File: src/rtl/node_sweeper_pkg.sv
// Shared constants and FSM state encoding for the node sweeper.
package node_sweep_pkg;
    localparam int          VEC_W     = 10;
    localparam int          SIG_W     = 16;
    localparam logic [15:0] MISR_POLY = 16'h1021;

    typedef enum logic [1:0] {
        ST_IDLE   = 2'd0,
        ST_DRIVE  = 2'd1,
        ST_REPORT = 2'd2,
        ST_DONE   = 2'd3
    } state_e;
endpackage

File: src/rtl/node_sweeper_if.sv
// Per-vector result channel from the sweeper to its consumer.
interface node_sweeper_if;
    import node_sweep_pkg::*;

    // valid/ready: a result transfers on a rising edge where res_valid and
    // res_ready are both high; while res_valid is high and res_ready is low,
    // res_vec and res_bit hold their values and res_valid stays high.
    logic             res_valid;
    logic             res_ready;
    logic [VEC_W-1:0] res_vec;
    logic             res_bit;

    modport master (output res_valid, res_vec, res_bit, input res_ready);
    modport slave  (input res_valid, res_vec, res_bit, output res_ready);
endinterface

File: src/rtl/node_sweeper_misr.sv
// Serial-input MISR accumulating one captured bit per enabled cycle.
module node_sweep_misr
    import node_sweep_pkg::*;
#(
    parameter int WIDTH = SIG_W
) (
    input  logic             clk,
    input  logic             rst_n,
    input  logic             clr,
    input  logic             en,
    input  logic             cap_bit,
    output logic [WIDTH-1:0] sig
);
    localparam logic [WIDTH-1:0] POLY = WIDTH'(MISR_POLY);

    always_ff @(posedge clk) begin
        if (!rst_n) begin
            sig <= '0;
        end else if (clr) begin
            sig <= '0;
        end else if (en) begin
            sig <= ({sig[WIDTH-2:0], 1'b0} ^ (sig[WIDTH-1] ? POLY : '0))
                   ^ {{(WIDTH-1){1'b0}}, cap_bit};
        end
    end
endmodule

File: src/rtl/node_sweeper.sv
// Exhaustive 10-bit stimulus sweep of a node, capturing its output per vector.
module node_sweeper
    import node_sweep_pkg::*;
#(
    parameter int HOLD_CYCLES = 4,
    parameter int VEC_W       = node_sweep_pkg::VEC_W,
    parameter int SIG_W       = node_sweep_pkg::SIG_W
) (
    input  logic               clk,
    input  logic               rst_n,
    input  logic               start,
    input  logic               node_out,
    output logic [1:0]         drv_in,
    output logic [1:0]         drv_in1,
    output logic [1:0]         drv_in2,
    output logic [1:0]         drv_in3,
    output logic [1:0]         drv_in4,
    node_sweeper_if.master     res,
    output logic [VEC_W:0]     ones_cnt,
    output logic [SIG_W-1:0]   signature,
    output logic               busy,
    output logic               done,
    output logic [1:0]         state_dbg
);
    localparam logic [1:0] S_IDLE   = ST_IDLE;
    localparam logic [1:0] S_DRIVE  = ST_DRIVE;
    localparam logic [1:0] S_REPORT = ST_REPORT;
    localparam logic [1:0] S_DONE   = ST_DONE;

    localparam logic [7:0]       HOLD_LAST = 8'(HOLD_CYCLES - 1);
    localparam logic [VEC_W-1:0] LAST_VEC  = '1;

    logic [1:0]       state;
    logic [VEC_W-1:0] idx;
    logic [7:0]       hold;
    logic             start_ok;
    logic             cap_en;
    logic             drv_active;

    assign start_ok   = start && (state == S_IDLE || state == S_DONE);
    assign cap_en     = (state == S_DRIVE) && (hold == HOLD_LAST);
    assign drv_active = (state == S_DRIVE) || (state == S_REPORT);
    assign state_dbg  = state;

    // Stimulus is only presented while a vector is in flight.
    assign drv_in  = drv_active ? idx[9:8] : 2'b00;
    assign drv_in1 = drv_active ? idx[7:6] : 2'b00;
    assign drv_in2 = drv_active ? idx[5:4] : 2'b00;
    assign drv_in3 = drv_active ? idx[3:2] : 2'b00;
    assign drv_in4 = drv_active ? idx[1:0] : 2'b00;

    always_ff @(posedge clk) begin
        if (!rst_n) begin
            state         <= S_IDLE;
            idx           <= '0;
            hold          <= '0;
            ones_cnt      <= '0;
            busy          <= 1'b0;
            done          <= 1'b0;
            res.res_valid <= 1'b0;
            res.res_vec   <= '0;
            res.res_bit   <= 1'b0;
        end else begin
            case (state)
                S_IDLE, S_DONE: begin
                    if (start) begin
                        state    <= S_DRIVE;
                        idx      <= '0;
                        hold     <= '0;
                        ones_cnt <= '0;
                        busy     <= 1'b1;
                        done     <= 1'b0;
                    end
                end
                S_DRIVE: begin
                    if (hold == HOLD_LAST) begin
                        res.res_bit   <= node_out;
                        res.res_vec   <= idx;
                        res.res_valid <= 1'b1;
                        ones_cnt      <= ones_cnt + {{VEC_W{1'b0}}, node_out};
                        state         <= S_REPORT;
                    end else begin
                        hold <= hold + 8'd1;
                    end
                end
                S_REPORT: begin
                    if (res.res_ready) begin
                        res.res_valid <= 1'b0;
                        if (idx == LAST_VEC) begin
                            busy  <= 1'b0;
                            done  <= 1'b1;
                            state <= S_DONE;
                        end else begin
                            idx   <= idx + 1'b1;
                            hold  <= '0;
                            state <= S_DRIVE;
                        end
                    end
                end
                default: state <= S_IDLE;
            endcase
        end
    end

    node_sweep_misr #(.WIDTH(SIG_W)) u_misr (
        .clk     (clk),
        .rst_n   (rst_n),
        .clr     (start_ok),
        .en      (cap_en),
        .cap_bit (node_out),
        .sig     (signature)
    );
endmodule

File: src/flat_wrapper.sv
// flat-port wrapper written by rule: the top's interface ports become plain ports
module node_sweeper_flat import node_sweep_pkg::*;
#(
    parameter int HOLD_CYCLES = 4,
    parameter int VEC_W       = node_sweep_pkg::VEC_W,
    parameter int SIG_W       = node_sweep_pkg::SIG_W
)
  (clk, rst_n, start, node_out, drv_in, drv_in1, drv_in2, drv_in3, drv_in4, ones_cnt, signature, busy, done, state_dbg, res_res_valid, res_res_vec, res_res_bit, res_res_ready);
  node_sweeper_if res_i ();
  input  logic clk;
  input  logic rst_n;
  input  logic start;
  input  logic node_out;
  output logic [1:0] drv_in;
  output logic [1:0] drv_in1;
  output logic [1:0] drv_in2;
  output logic [1:0] drv_in3;
  output logic [1:0] drv_in4;
  output logic [VEC_W:0] ones_cnt;
  output logic [SIG_W-1:0] signature;
  output logic busy;
  output logic done;
  output logic [1:0] state_dbg;
  output wire logic [$bits(res_i.res_valid)-1:0] res_res_valid;
  output wire logic [$bits(res_i.res_vec)-1:0] res_res_vec;
  output wire logic [$bits(res_i.res_bit)-1:0] res_res_bit;
  input wire logic [$bits(res_i.res_ready)-1:0] res_res_ready;
  assign res_res_valid = res_i.res_valid;
  assign res_res_vec = res_i.res_vec;
  assign res_res_bit = res_i.res_bit;
  assign res_i.res_ready = res_res_ready;
  node_sweeper #(.HOLD_CYCLES(HOLD_CYCLES), .VEC_W(VEC_W), .SIG_W(SIG_W)) u_core (.clk(clk), .rst_n(rst_n), .start(start), .node_out(node_out), .drv_in(drv_in), .drv_in1(drv_in1), .drv_in2(drv_in2), .drv_in3(drv_in3), .drv_in4(drv_in4), .res(res_i), .ones_cnt(ones_cnt), .signature(signature), .busy(busy), .done(done), .state_dbg(state_dbg));
endmodule
File: config.mk
export PLATFORM = asap7
export DESIGN_NAME = node_sweeper_flat
export DESIGN_NICKNAME = d
export VERILOG_FILES = /design/src/rtl/node_sweeper_pkg.sv /design/src/rtl/node_sweeper_if.sv /design/src/rtl/node_sweeper_misr.sv /design/src/rtl/node_sweeper.sv /design/src/flat_wrapper.sv
export SDC_FILE = /design/constraint.sdc
export NUM_CORES = 1
export LEC_CHECK = 0
export ABC_CLOCK_PERIOD_IN_PS = 770
export BUFFER_PORTS_ARGS = -buffer_cell BUFx2_ASAP7_75t_R
export CORE_UTILIZATION = 55
export CORNER = TC
export DETAILED_ROUTE_END_ITERATION = 16
export PLACE_DENSITY = 0.79
export REMOVE_ABC_BUFFERS = 1
export SLEW_MARGIN = 20
export SYNTH_ARGS = -nofsm -noshare
export SYNTH_HDL_FRONTEND = slang
export SYNTH_SLANG_ARGS = --single-unit
File: constraint.sdc
# times in ps, capacitances in fF
create_clock -name clk -period 770 [get_ports clk]
set_input_delay 38.5 -clock clk [delete_from_list [all_inputs] [get_ports clk]]
set_output_delay 38.5 -clock clk [all_outputs]
set_load 10 [all_outputs]
# Word-level counts from Yosys, hierarchy flattened
# Index checks and enable logic that the tools add are counted.
[word_totals]
word_cells = 78
regBits = 61
in_bits = 5
out_inout_bits = 53
[op_classes]
eq_ne = 11
mux = 34
n_bitwise = 3
n_addsub = 3
n_reduce_logical = 17
[ops]
columns = ["operator", "count"]
rows = [
  ["$mux W8", 4],
  ["$mux W10", 3],
  ["$pmux W8 S3", 1],
  ["$mux W11", 2],
  ["$pmux W11 S2", 1],
  ["$pmux W10 S2", 1],
  ["$mux W2", 9],
  ["$xor A16 B1 Y16", 1],
  ["$xor A16 B13 Y16", 1],
  ["$mux W13", 1],
  ["$ne A2 B2 Y1 const B", 6],
  ["$reduce_and A4 Y1", 3],
  ["$add A11 B1 Y11", 1],
  ["$add A10 B1 Y10 const B", 1],
  ["$eq A10 B10 Y1 const B", 1],
  ["$reduce_and A3 Y1", 3],
  ["$add A8 B1 Y8 const B", 1],
  ["$eq A8 B2 Y1 const B", 1],
  ["$mux W1", 8],
  ["$pmux W1 S2", 3],
  ["$pmux W2 S3", 1],
  ["$reduce_bool A2 Y1", 3],
  ["$eq A2 B2 Y1 const B", 2],
  ["$reduce_or A2 Y1", 2],
  ["6 further kinds", 8],
]

# Longest topological paths before layout
# Gate-level depths: netlist (run 1).
[logic_depth]
word_depth = 4
ltp_mapped = 7
depth_no_buf = 5

# Modules after synthesis
# Synthesis (run 1) repeated with hierarchy kept, for this count alone.
[hier_totals]
hier_cells = 360
hier_area_um2 = 45.052
[modules_own_cells]
columns = ["mod", "instances", "cells_per_inst", "seq_area_each_um2", "area_per_inst_um2"]
rows = [
  ["node_sweeper", 1, 286, 13.122, 35.167],
  ["node_sweep_misr", 1, 74, 4.666, 9.885],
]

# Worst setup path after synthesis (run 1)
# OpenSTA, ideal clock, no wires.
[synth_path]
path_type = "reg2reg"
from = "register u_core.idx[2]"
to = "register u_core.idx[9]"
period_less_slack_ps = 270.0
path_buffers = 0
setup_ps = 21.4
setup_slack_ps = 500.0
stages_incl_launch_ff = 6
required_time_ps = 748.6
t_arrival_ps = 248.6
path_cell_list = "DFFHQNx1 OR3x1 OR3x1 OR4x1 OR4x1 AOI21x1"
[synth_via]
elab_chain_cells = 4
elab_cells_between_ends = 7
cone_classes = "add/sub: 1; eq/ne: 2; mux: 3; reduce/logical: 1"
[synth_lines]
columns = ["item", "line", "source"]
rows = [
  ["from (decl)", "node_sweeper.sv:34", "logic [VEC_W-1:0] idx;"],
  ["from (signal assigned)", "node_sweeper.sv:94", "idx <= idx + 1'b1;"],
  ["$add A10 B1 Y10", "node_sweeper.sv:94", ""],
  ["$mux W10", "node_sweeper.sv:89", "if (idx == LAST_VEC) begin"],
  ["$mux W10", "node_sweeper.sv:87", "if (res.res_ready) begin"],
  ["$pmux W10 S2", "node_sweeper.sv:64", "case (state)"],
]
# Several ways; a longest one is shown, not always the timed one. The select of a mux whose other input is x is not followed.
# A chain may end at the register's enable or synchronous reset.

# Worst setup path after layout (run 1)
[layout_path]
from = "register u_core.state[1], in the netlist u_core.state_dbg[1]"
to = "register u_core.idx[9]"
[layout_via]
elab_chain_cells = 4
elab_cells_between_ends = 10
cone_classes = "eq/ne: 5; mux: 1; reduce/logical: 4"
[layout_lines]
columns = ["item", "line", "source"]
rows = [
  ["from (decl)", "node_sweeper.sv:33", "logic [1:0] state;"],
  ["from (signal assigned)", "node_sweeper.sv:54", "state <= S_IDLE;"],
  ["from (signal assigned)", "node_sweeper.sv:67", "state <= S_DRIVE;"],
  ["from (signal assigned)", "node_sweeper.sv:81", "state <= S_REPORT;"],
  ["$eq A2 B2 Y1 or $logic_not A2 Y1 (tied branches)", "node_sweeper.sv:64", ""],
  ["$reduce_or A2 Y1", "node_sweeper.sv:64", ""],
  ["$ne A2 B2 Y1 (no source line) or $reduce_bool A2 Y1 (tied branches)", "-", ""],
  ["$reduce_and A4 Y1 (no source line)", "-", ""],
]
# Several ways; a longest one is shown, not always the timed one.

==> results of run 1 <==
==> worst paths after layout <==
| check | startpoint | endpoint | slack (ps) | cells after the start |
|---|---|---|---|---|
| max reg2reg | u_core.state_dbg[1] | u_core.idx[9] | 398 | 5 |
| min | node_out | u_core.ones_cnt[0] | 12 | 3 |
| max | u_core.state_dbg[1] | u_core.idx[9] | 398 | 5 |
| min reg2reg | u_core.res.res_valid | u_core.res.res_valid | 66 | 2 |
==> worst reg2reg max path, stage by stage (launching register included) <==
cell and delay (ps):
DFFHQNx1 95, XNOR2x2 72, AND2x2 40, NOR2x1 70
INVx1 56, AOI21x1 24
==> state kept, by name, summed over array words and instances, names as in the netlist <==
| name | count |
|---|---|
| u_core.u_misr.sig | 16 |
| u_core.ones_cnt | 11 |
| u_core.idx | 10 |
| u_core.res.res_vec | 10 |
| u_core.hold | 8 |
| u_core.state_dbg | 2 |
| u_core.busy | 1 |
| u_core.done | 1 |
| u_core.res.res_bit | 1 |
| u_core.res.res_valid | 1 |
==> area by class of cell <==
cell class                 count  share of cell area
multi-input combinational    213              0.4371
tap                           64             0.03657
timing repair buffer          59             0.09057
sequential                    61              0.3486
clock inverter                 1            0.001429
clock buffer                  15             0.03457
inverter                      58             0.05114
==> cells by family after synthesis <==
| group | synth area share |
|---|---|
| simple gates | 0.2661 |
| compound gates | 0.2082 |
| buf+inv | 0.09539 |
| flops | 0.4013 |
| xor+xnor | 0.02895 |
==> cell usage in the layout (no fill, tap or decap) <==
cell type  count
OR3x1         12
NAND2x1       32
AO21x2         1
DFFHQNx1      61
INVx3          2
INVx1         56
BUFx12f        1
INVx4          1
NOR3x1         2
AND4x1         8
XOR2x2         1
BUFx4f         1
AOI221x1       4
NAND3x1        1
AND5x1         2
AO32x1         4
OA211x2       37
AND5x2         1
OR2x2          9
OR4x1          8
AO31x2         1
BUFx10         3
XNOR2x2        7
BUFx24         1
AND2x2        14
OR5x1          2
OAI21x1        7
BUFx2         68
AND3x1        15
AO21x1        12
OA21x2         6
AOI21x1        7
NOR2x1        20
==> metal layers <==
layer,GRT usage,vias up
M7,0,-
M6,0,0
M5,0.02915,0
M4,0.02709,41
M3,0.1596,187
M2,0.1880,1694
M1,-,1291
==> power breakdown <==
part / internal [mW] / switching [mW] / leakage, nW
combinational: 0.00915 / 0.0166 / 34.9
clock: 0.0407 / 0.0341 / 2.29
sequential: 0.0947 / 0.00169 / 13.4
total: 0.144 / 0.0524 / 50.6
==> stage by stage <==
stage | std cells | util | worst slack, ps
floorplan | 332 | - | 399.1
global placement | 453 | 0.6330 | 388.2
detailed placement | 453 | 0.6330 | 385.4
CTS | 469 | 0.6568 | 379.7
global route | 471 | 0.6629 | 382.2
finish | 471 | 0.6629 | 398.1
==> cells in the mapped netlist <==
| library cell | instances | area [µm²] |
|---|---|---|
| AND2x2 | 14 | 1.225 |
| AND3x1 | 15 | 1.312 |
| AND4x1 | 8 | 0.8165 |
| AND5x1 | 2 | 0.2333 |
| AND5x2 | 1 | 0.2916 |
| AO21x1 | 12 | 1.050 |
| AO21x2 | 1 | 0.1021 |
| AO31x2 | 1 | 0.2333 |
| AO32x1 | 4 | 0.4666 |
| AOI21x1 | 7 | 0.8165 |
| AOI221x1 | 4 | 0.8165 |
| BUFx2 | 11 | 0.8019 |
| BUFx3 | 4 | 0.3499 |
| BUFx4f | 4 | 0.4666 |
| DFFHQNx1 | 61 | 17.79 |
| INVx1 | 56 | 2.449 |
| INVx3 | 1 | 0.07290 |
| INVx4 | 1 | 0.08748 |
| NAND2x1 | 32 | 2.799 |
| NAND3x1 | 1 | 0.1604 |
| NOR2x1 | 20 | 1.750 |
| NOR3x1 | 2 | 0.3208 |
| OA211x2 | 37 | 4.316 |
| OA21x2 | 6 | 0.6124 |
| OAI21x1 | 7 | 0.8165 |
| OR2x2 | 9 | 0.7873 |
| OR3x1 | 12 | 1.050 |
| OR4x1 | 8 | 0.8165 |
| OR5x1 | 2 | 0.2333 |
| XNOR2x2 | 7 | 1.123 |
| XOR2x2 | 1 | 0.1604 |
==> run summary, run 1 <==
Clock slew at reported path FFs -> 32 ps
Worst-path cell chain -> XNOR2x2, AND2x2, NOR2x1, INVx1, AOI21x1
Multi-input gate area -> 22.31 µm²
Leakage -> 50.57 nW
Synth Area per Inst -> 0.1263 µm²
Die Wd -> 10.98 µm
Area Overhead vs Synth -> 15.13%
CP Launch Type -> flip-flop
Post-route design area -> 51.03 µm²
Post-CTS Setup Bufs -> 0
Arrival time worst endpoint -> 418 ps
Hold-fix buffers, CTS -> 0
Final nets -> 407
Grt total ovfl -> 0
# fillers -> 423
Cells after Synth -> 351
Cell family with most CP delay -> simple AND/OR/NAND/NOR gates
Ys Warns -> 1
Fin. max-slew vios -> 0
Core Footprint -> 76.98 µm²
Ant. Diodes -> 0
Setup_tns -> 0 ps
Row Count -> 32
Area occupied by registers -> 17.79 µm²
Critical path class -> flip-flop to flip-flop
Detailed placer's ending HPWL -> 570.4 µm
Total Wirelength -> 802 µm
Worst VDD drop -> 1.262 mV
Total power -> 196.9 µW
Port Buffers -> 57
IO Pins -> 58
Number of DRC markers in iteration 0 -> 125
Placed instance area -> 48.73 µm²
Final min period -> 371.9 ps
Register area share after synthesis -> 0.4013
Max Cap Viol -> 0
Proportion of layout cells with a drive suffix above 1 -> 0.3784
WL M2 -> 322 µm
Via density -> 6.822
Total track usage -> 0.08259
Num CTS Buffers -> 9
Vias in the first global route -> 2998
Largest net degree at the start of global routing -> 61
Synthesized area -> 44.32 µm²
Initial Util -> 0.5758
DR DRC count -> 0
Crit. End Element -> flip-flop
Die Y -> 10.98 µm
1st-pass router iterations -> 3
Synthesis-stage register bit count -> 61
Clk root buf -> BUFx2
PostCTS Resize Cnt -> 0
M4 wire length -> 77 µm
Die footprint -> 120.5 µm²
Buffers plus inverters on the worst setup path -> 1
Final hold violations -> 0
RSZ-0062 raised after global routing -> no
Fmax -> 2689 MHz
Post-DRT Antenna Nets -> 0
Relative slew margins -> 0.5117
CTS tree -> done
H-tree levels -> 3
Max FO, Critical Path -> 26
Slew of the pin with the lowest slew margin -> 156.3 ps
CTS max path bufs -> 2
PwrDens -> 3859 nW/µm²
Drt wl/cell -> 1.703 µm
Global-route wire length before repair -> 1.332 mm
Final period utilization -> 0.4830
Clock Sinks -> 61
DR vias -> 3213
Final setup fails -> 0
Hold Path Class -> input pin to flip-flop
Crit-path slowest cell -> DFFHQNx1
Clk Latency, worst-skew pair -> 62 ps
Routed wl M3 -> 372 µm
Worst endpoint required time -> 816 ps
Hold slack -> 12.26 ps
Status -> complete, no violations
Max incr delay on CP -> 95 ps
Worst Skew -> 6.157 ps
DR top layer -> M5
Routability cong. -> 0.5139
Netlist cell types -> 31
Power figures use the tool's default switching activity.
==> run 2: changes to the inputs <==
Settings changed: ABC_CLOCK_PERIOD_IN_PS 770 to 380.
Clock period 770 ps to 380 ps, I/O delays scaled along.
==> run summary, run 2 (same netlist as run 1, synthesis figures left out) <==
Placed instance area -> 49.13 µm² (+0.84%)
Clk Latency, worst-skew pair -> 63 ps (about the same)
Hold path start -> node_out
Critical path class -> flip-flop to flip-flop
PwrDens -> 7833 nW/µm² (+100%)
Number of DRC markers in iteration 0 -> 101 (-19%)
Initial Util -> 0.5758 (unchanged)
Fmax -> 3107 MHz (+16%)
Max FO, Critical Path -> 26 (unchanged)
Grt total ovfl -> 0 (unchanged)
Die footprint -> 120.5 µm² (unchanged)
Final worst slack -> 58.16 ps (-339.9 ps)
IO Pins -> 58 (unchanged)
Post-DRT Antenna Nets -> 0 (unchanged)
Total track usage -> 0.08321 (+0.0006207)
Area Overhead vs Synth -> 15.33%
Worst endpoint required time -> 427 ps (-389 ps)
Max incr delay on CP -> 95 ps (about the same)
Reg with most FFs -> u_core.u_misr.sig
Final hold violations -> 0 (unchanged)
Hold slack -> 10.93 ps (-1.325 ps)
Routability cong. -> 0.5152 (+0.25%)
Final min period -> 321.8 ps (-50.08 ps)
Final nets -> 411 (+0.98%)
PostCTS Resize Cnt -> 0 (unchanged)
Post-layout instance count excluding filler cells -> 475 (+0.85%)
Clock slew at reported path FFs -> 31 ps (about the same)
Leakage -> 50.13 nW (-0.88%)
Total Wirelength -> 806 µm (+0.50%)
Fin. max-slew vios -> 0 (unchanged)
Final period utilization -> 0.8469 (+0.3639)
Clk root buf -> BUFx2
Row Count -> 32 (unchanged)
Port Buffers -> 57 (unchanged)
Slew of the pin with the lowest slew margin -> 113.2 ps (-43.02 ps)
Ant. Diodes -> 0 (unchanged)
Die Wd -> 10.98 µm (unchanged)
CTS max path bufs -> 2 (unchanged)
CP startpoint -> u_core.state_dbg[1]
Proportion of layout cells with a drive suffix above 1 -> 0.3844 (+0.006050)
Regs by FF count -> u_core.u_misr.sig (16), u_core.ones_cnt (11)
Worst Skew -> 5.822 ps (-0.3357 ps)
Reg2reg start -> u_core.state_dbg[1]
Die Y -> 10.98 µm (unchanged)
Relative slew margins -> 0.6462 (+0.1344)
Final setup fails -> 0 (unchanged)
Max reg flops -> 16 (unchanged)
DR vias -> 3262 (+1.5%)
Cell total after placement -> 457 (+0.88%)
Core Footprint -> 76.98 µm² (unchanged)
Commonest non-fill, non-tap cell in the layout -> BUFx2
Worst-path cell chain -> XNOR2x2, AND2x2, NOR2x1, BUFx3, INVx1, AOI21x1
Arrival time worst endpoint -> 369 ps (-49 ps)
Max Cap Viol -> 0 (unchanged)
Setup_tns -> 0 ps (unchanged)
Post-Place Worst Slack -> 61.64 ps (-323.7 ps)
H-tree levels -> 3 (unchanged)
CP Launch Type -> flip-flop
Clock Sinks -> 61 (unchanged)
RSZ-0062 raised after global routing -> no
Post-CTS Setup Bufs -> 0 (unchanged)
Via density -> 6.867 (+0.67%)
# fillers -> 402 (-5.0%)
Hold Path Class -> input pin to flip-flop
Hold-fix buffers, CTS -> 2 (+2)
Detailed placer's ending HPWL -> 581.7 µm (+2.0%)
Largest net degree at the start of global routing -> 36 (-41%)
Post-route design area -> 51.12 µm² (+0.17%)
Global-route wire length before repair -> 1.326 mm (-0.45%)
Vias in the first global route -> 2931 (-2.2%)
1st-pass router iterations -> 4 (+1)
Status -> complete, no violations
Num CTS Buffers -> 9 (unchanged)
Crit-path slowest cell -> DFFHQNx1
Crit. End Element -> flip-flop
Drt wl/cell -> 1.697 µm (-0.35%)
CTS tree -> done
Worst VDD drop -> 3.157 mV (+150%)
DR DRC count -> 0 (unchanged)
Commonest non-fill, non-tap cells in the layout -> BUFx2, DFFHQNx1, INVx1
-- run 2: cell type report --
class / count / area [µm²] / share of cell area
Multi-Input combinational cell: 213 / 22.31 / 0.4364
Clock inverter: 1 / 0.07290 / 0.001426
Clock buffer: 15 / 1.764 / 0.03451
Timing Repair Buffer: 63 / 4.709 / 0.09213
Inverter: 58 / 2.610 / 0.05106
Tap cell: 64 / 1.866 / 0.03651
Sequential cell: 61 / 17.79 / 0.3480
-- run 2: path summary, 6_finish.rpt --
kind / slack, ps / depth (start not counted) / endpoint
worst max-delay path: 58 / 6 / u_core.idx[9]
worst min-delay path: 11 / 4 / u_core.ones_cnt[0]
worst max register to register: 58 / 6 / u_core.idx[9]
worst min register to register: 67 / 1 / u_core.idx[9]
-- run 2: through the flow --
step                      total power [mW]    util
final                               0.4004  0.6640
after global routing                0.4102  0.6640
after CTS                           0.4012  0.6640
after detailed placement            0.2559  0.6383
after global placement              0.2557  0.6383
after floorplan                     0.2463       -
-- run 2: worst max-delay path: cells and delay by family (launching register included) --
kind / cells / cell delay [ps]
flip-flops: 1 / 95
XOR/XNOR: 1 / 71
buffers and inverters: 2 / 67
AND/OR/NAND/NOR: 2 / 51
AO/OA/AOI/OAI: 1 / 18
-- run 2: per-layer routing --
| layer | share of wire | GRT usage | vias to the layer above | wire (µm) |
|---|---|---|---|---|
| M7 | 0 | 0 | - | 0 |
| M6 | 0 | 0 | 0 | 0 |
| M5 | 0.036 | 0.03189 | 0 | 29 |
| M4 | 0.093 | 0.02709 | 46 | 75 |
| M3 | 0.46 | 0.1509 | 196 | 367 |
| M2 | 0.41 | 0.1994 | 1721 | 334 |
| M1 | - | - | 1299 | - |
-- run 2: power breakdown --
part	leakage, nW	switching [mW]	internal [mW]	total (mW)
clock	2.29	0.0699	0.0824	0.152
combinational	34.5	0.0334	0.0194	0.0528
sequential	13.4	0.00344	0.192	0.195
total	50.1	0.107	0.294	0.400
==> run 3: changes to the inputs <==
Settings changed: ABC_CLOCK_PERIOD_IN_PS 380 to 330.
Clock period 380 ps to 330 ps, I/O delays scaled along.
==> run summary, run 3 (same netlist as run 1, synthesis figures left out) <==
Relative slew margins -> 0.6370 (-0.009199)
Max incr delay on CP -> 95 ps (about the same)
Num CTS Buffers -> 9 (unchanged)
Buffers plus inverters on the worst setup path -> 2 (unchanged)
Max Cap Viol -> 0 (unchanged)
Clock slew at reported path FFs -> 29 ps (-3 ps)
Worst-path cell chain -> XNOR2x2, BUFx3, NOR2x1, BUFx2
Global-route wire length before repair -> 1.310 mm (-1.2%)
Clk Latency, worst-skew pair -> 62 ps (about the same)
Fin. max-slew vios -> 0 (unchanged)
Initial Util -> 0.5758 (unchanged)
Arrival time worst endpoint -> 295 ps (-74 ps)
Logic pwr share -> 0.149 (+0.017)
Cell family with most CP delay -> flip-flops
1st-pass router iterations -> 3 (-1)
NetSw -> 116.2 µW (+8.9%)
Pint -> 301.0 µW (+2.5%)
Leakage -> 49.34 nW (-1.6%)
Port Buffers -> 57 (unchanged)
Drt wl/cell -> 1.693 µm (-0.20%)
RSZ-0062 raised after global routing -> no
Routed wl M3 -> 371 µm (+1.1%)
Proportion of layout cells with a drive suffix above 1 -> 0.3814 (-0.003010)
Worst VDD drop -> 2.297 mV (-27%)
Clock power frac -> 0.312 (-0.068)
Reg2reg start -> u_core.state_dbg[0]
Total Wirelength -> 801 µm (-0.62%)
Fmax -> 3212 MHz
Sequential Power Share -> 0.539 (+0.051)
Post-layout instance count excluding filler cells -> 473 (-0.42%)
Vias in the first global route -> 2940 (+0.31%)
DR DRC count -> 0 (unchanged)
Cell total after placement -> 458 (+0.22%)
Die footprint -> 120.5 µm² (unchanged)
# fillers -> 434 (+8.0%)
Critical path class -> flip-flop to primary output
M4 wire length -> 68 µm (-9.3%)
Final min period -> 311.4 ps
Final setup fails -> 0 (unchanged)
Commonest non-fill, non-tap cells in the layout -> BUFx2, DFFHQNx1, INVx1
Largest net degree at the start of global routing -> 33 (-8.3%)
PwrDens -> 8250 nW/µm² (+5.3%)
Final nets -> 412 (+0.24%)
Worst Skew -> 5.327 ps (-0.4950 ps)
Worst endpoint required time -> 314 ps (-114 ps)
Grt total ovfl -> 0 (unchanged)
Regs by FF count -> u_core.u_misr.sig (16), u_core.ones_cnt (11)
Commonest non-fill, non-tap cell in the layout -> BUFx2
CP Launch Type -> flip-flop
CP startpoint -> u_core.state_dbg[1]
Post-DRT Antenna Nets -> 0 (unchanged)
Detailed placer's ending HPWL -> 589.9 µm (+1.4%)
Row Count -> 32 (unchanged)
H-tree levels -> 3 (unchanged)
Total track usage -> 0.08232 (-0.0008830)
Ant. Diodes -> 0 (unchanged)
Crit-path slowest cell -> DFFHQNx1
Area Overhead vs Synth -> 14.11%
IO Pins -> 58 (unchanged)
Final period utilization -> 0.9436
Die Y -> 10.98 µm (unchanged)
Max reg flops -> 16 (unchanged)
Placed instance area -> 49.22 µm² (+0.18%)
Post-Place Worst Slack -> 37.41 ps (-24.23 ps)
Die Wd -> 10.98 µm (unchanged)
Reg with most FFs -> u_core.u_misr.sig
Setup_tns -> 0 ps (unchanged)
CTS max path bufs -> 2 (unchanged)
Routability cong. -> 0.5224 (+1.4%)
Clk root buf -> BUFx2
CTS tree -> done
Post-route design area -> 50.58 µm² (-1.1%)
Max FO, Critical Path -> 10 (-62%)
Final worst slack -> 18.63 ps (-39.54 ps)
DR vias -> 3202 (-1.8%)
Core Footprint -> 76.98 µm² (unchanged)
WL M2 -> 338 µm (+1.2%)
Via density -> 6.770 (-1.4%)
Crit. End Element -> primary output
Clock Sinks -> 61 (unchanged)
Slew of the pin with the lowest slew margin -> 116.2 ps (+2.944 ps)
Hold path start -> node_out
Number of DRC markers in iteration 0 -> 105 (+4.0%)
Hold Path Class -> input pin to flip-flop
Status -> complete, no violations
Final hold violations -> 0 (unchanged)
Switching Fraction -> 0.2785 (+0.01190)
run 3: cell types whose count changed in the layout (fill, tap and decap cells not counted), sizes merged:
cell and delta:
BUF -2
run 3: per-stage QoR:
step / utilization / total power, mW / hold slack (ps)
2_1_floorplan: - / 0.2836 / 18.35
3_3_place_gp: 0.6394 / 0.2960 / 59.88
3_5_place_dp: 0.6394 / 0.2963 / 60.68
4_1_cts: 0.6570 / 0.4181 / 9.216
5_1_grt: 0.6570 / 0.4286 / 8.271
6_report: 0.6570 / 0.4173 / 9.968
run 3: path summary, 6_finish.rpt:
kind	end	slack, ps	depth (start not counted)
max	drv_in4[1]	19	4
min	u_core.ones_cnt[0]	10	4
max reg2reg	u_core.ones_cnt[10]	34	5
min reg2reg	u_core.res.res_valid	67	2
run 3: cell type report:
class	instances	area (µm²)	share of cell area
timing repair buffer	64	4.797	0.09484
multi-input combinational	213	22.31	0.4410
clock buffer	12	1.137	0.02248
inverter	58	2.610	0.05160
tap	64	1.866	0.03690
sequential	61	17.79	0.3517
clock inverter	1	0.07290	0.001441
run 3: power groups by stage:
stage,sequential (mW),clock (mW),combinational [mW]
2_1_floorplan,0.234,0,0.0493
3_3_place_gp,0.235,0,0.0614
3_5_place_dp,0.235,0,0.0615
4_1_cts,0.225,0.131,0.0621
5_1_grt,0.225,0.138,0.0651
6_report,0.225,0.130,0.0622
run 3: what timing repair did:
item	CTS	global route
endpoints found under the hold margin	5	0
gates resized for setup	0	0
hold buffers	2	0
setup buffers	0	0
run 3: metal layers:
metal,vias to the layer above,GRT usage,share of wire
M1,1298,-,-
M2,1696,0.1932,0.42
M3,166,0.1535,0.46
M4,42,0.03105,0.085
M5,0,0.02606,0.029
M6,0,0,0
M7,-,0,0
run 3: worst register-to-register path: cells and delay by family (launching register included):
family / cells / stage delay (ps)
buffers and inverters: 1 / 28
DFF: 1 / 81
AOI/OAI and AO/OA: 1 / 42
and+or+nand+nor: 3 / 143
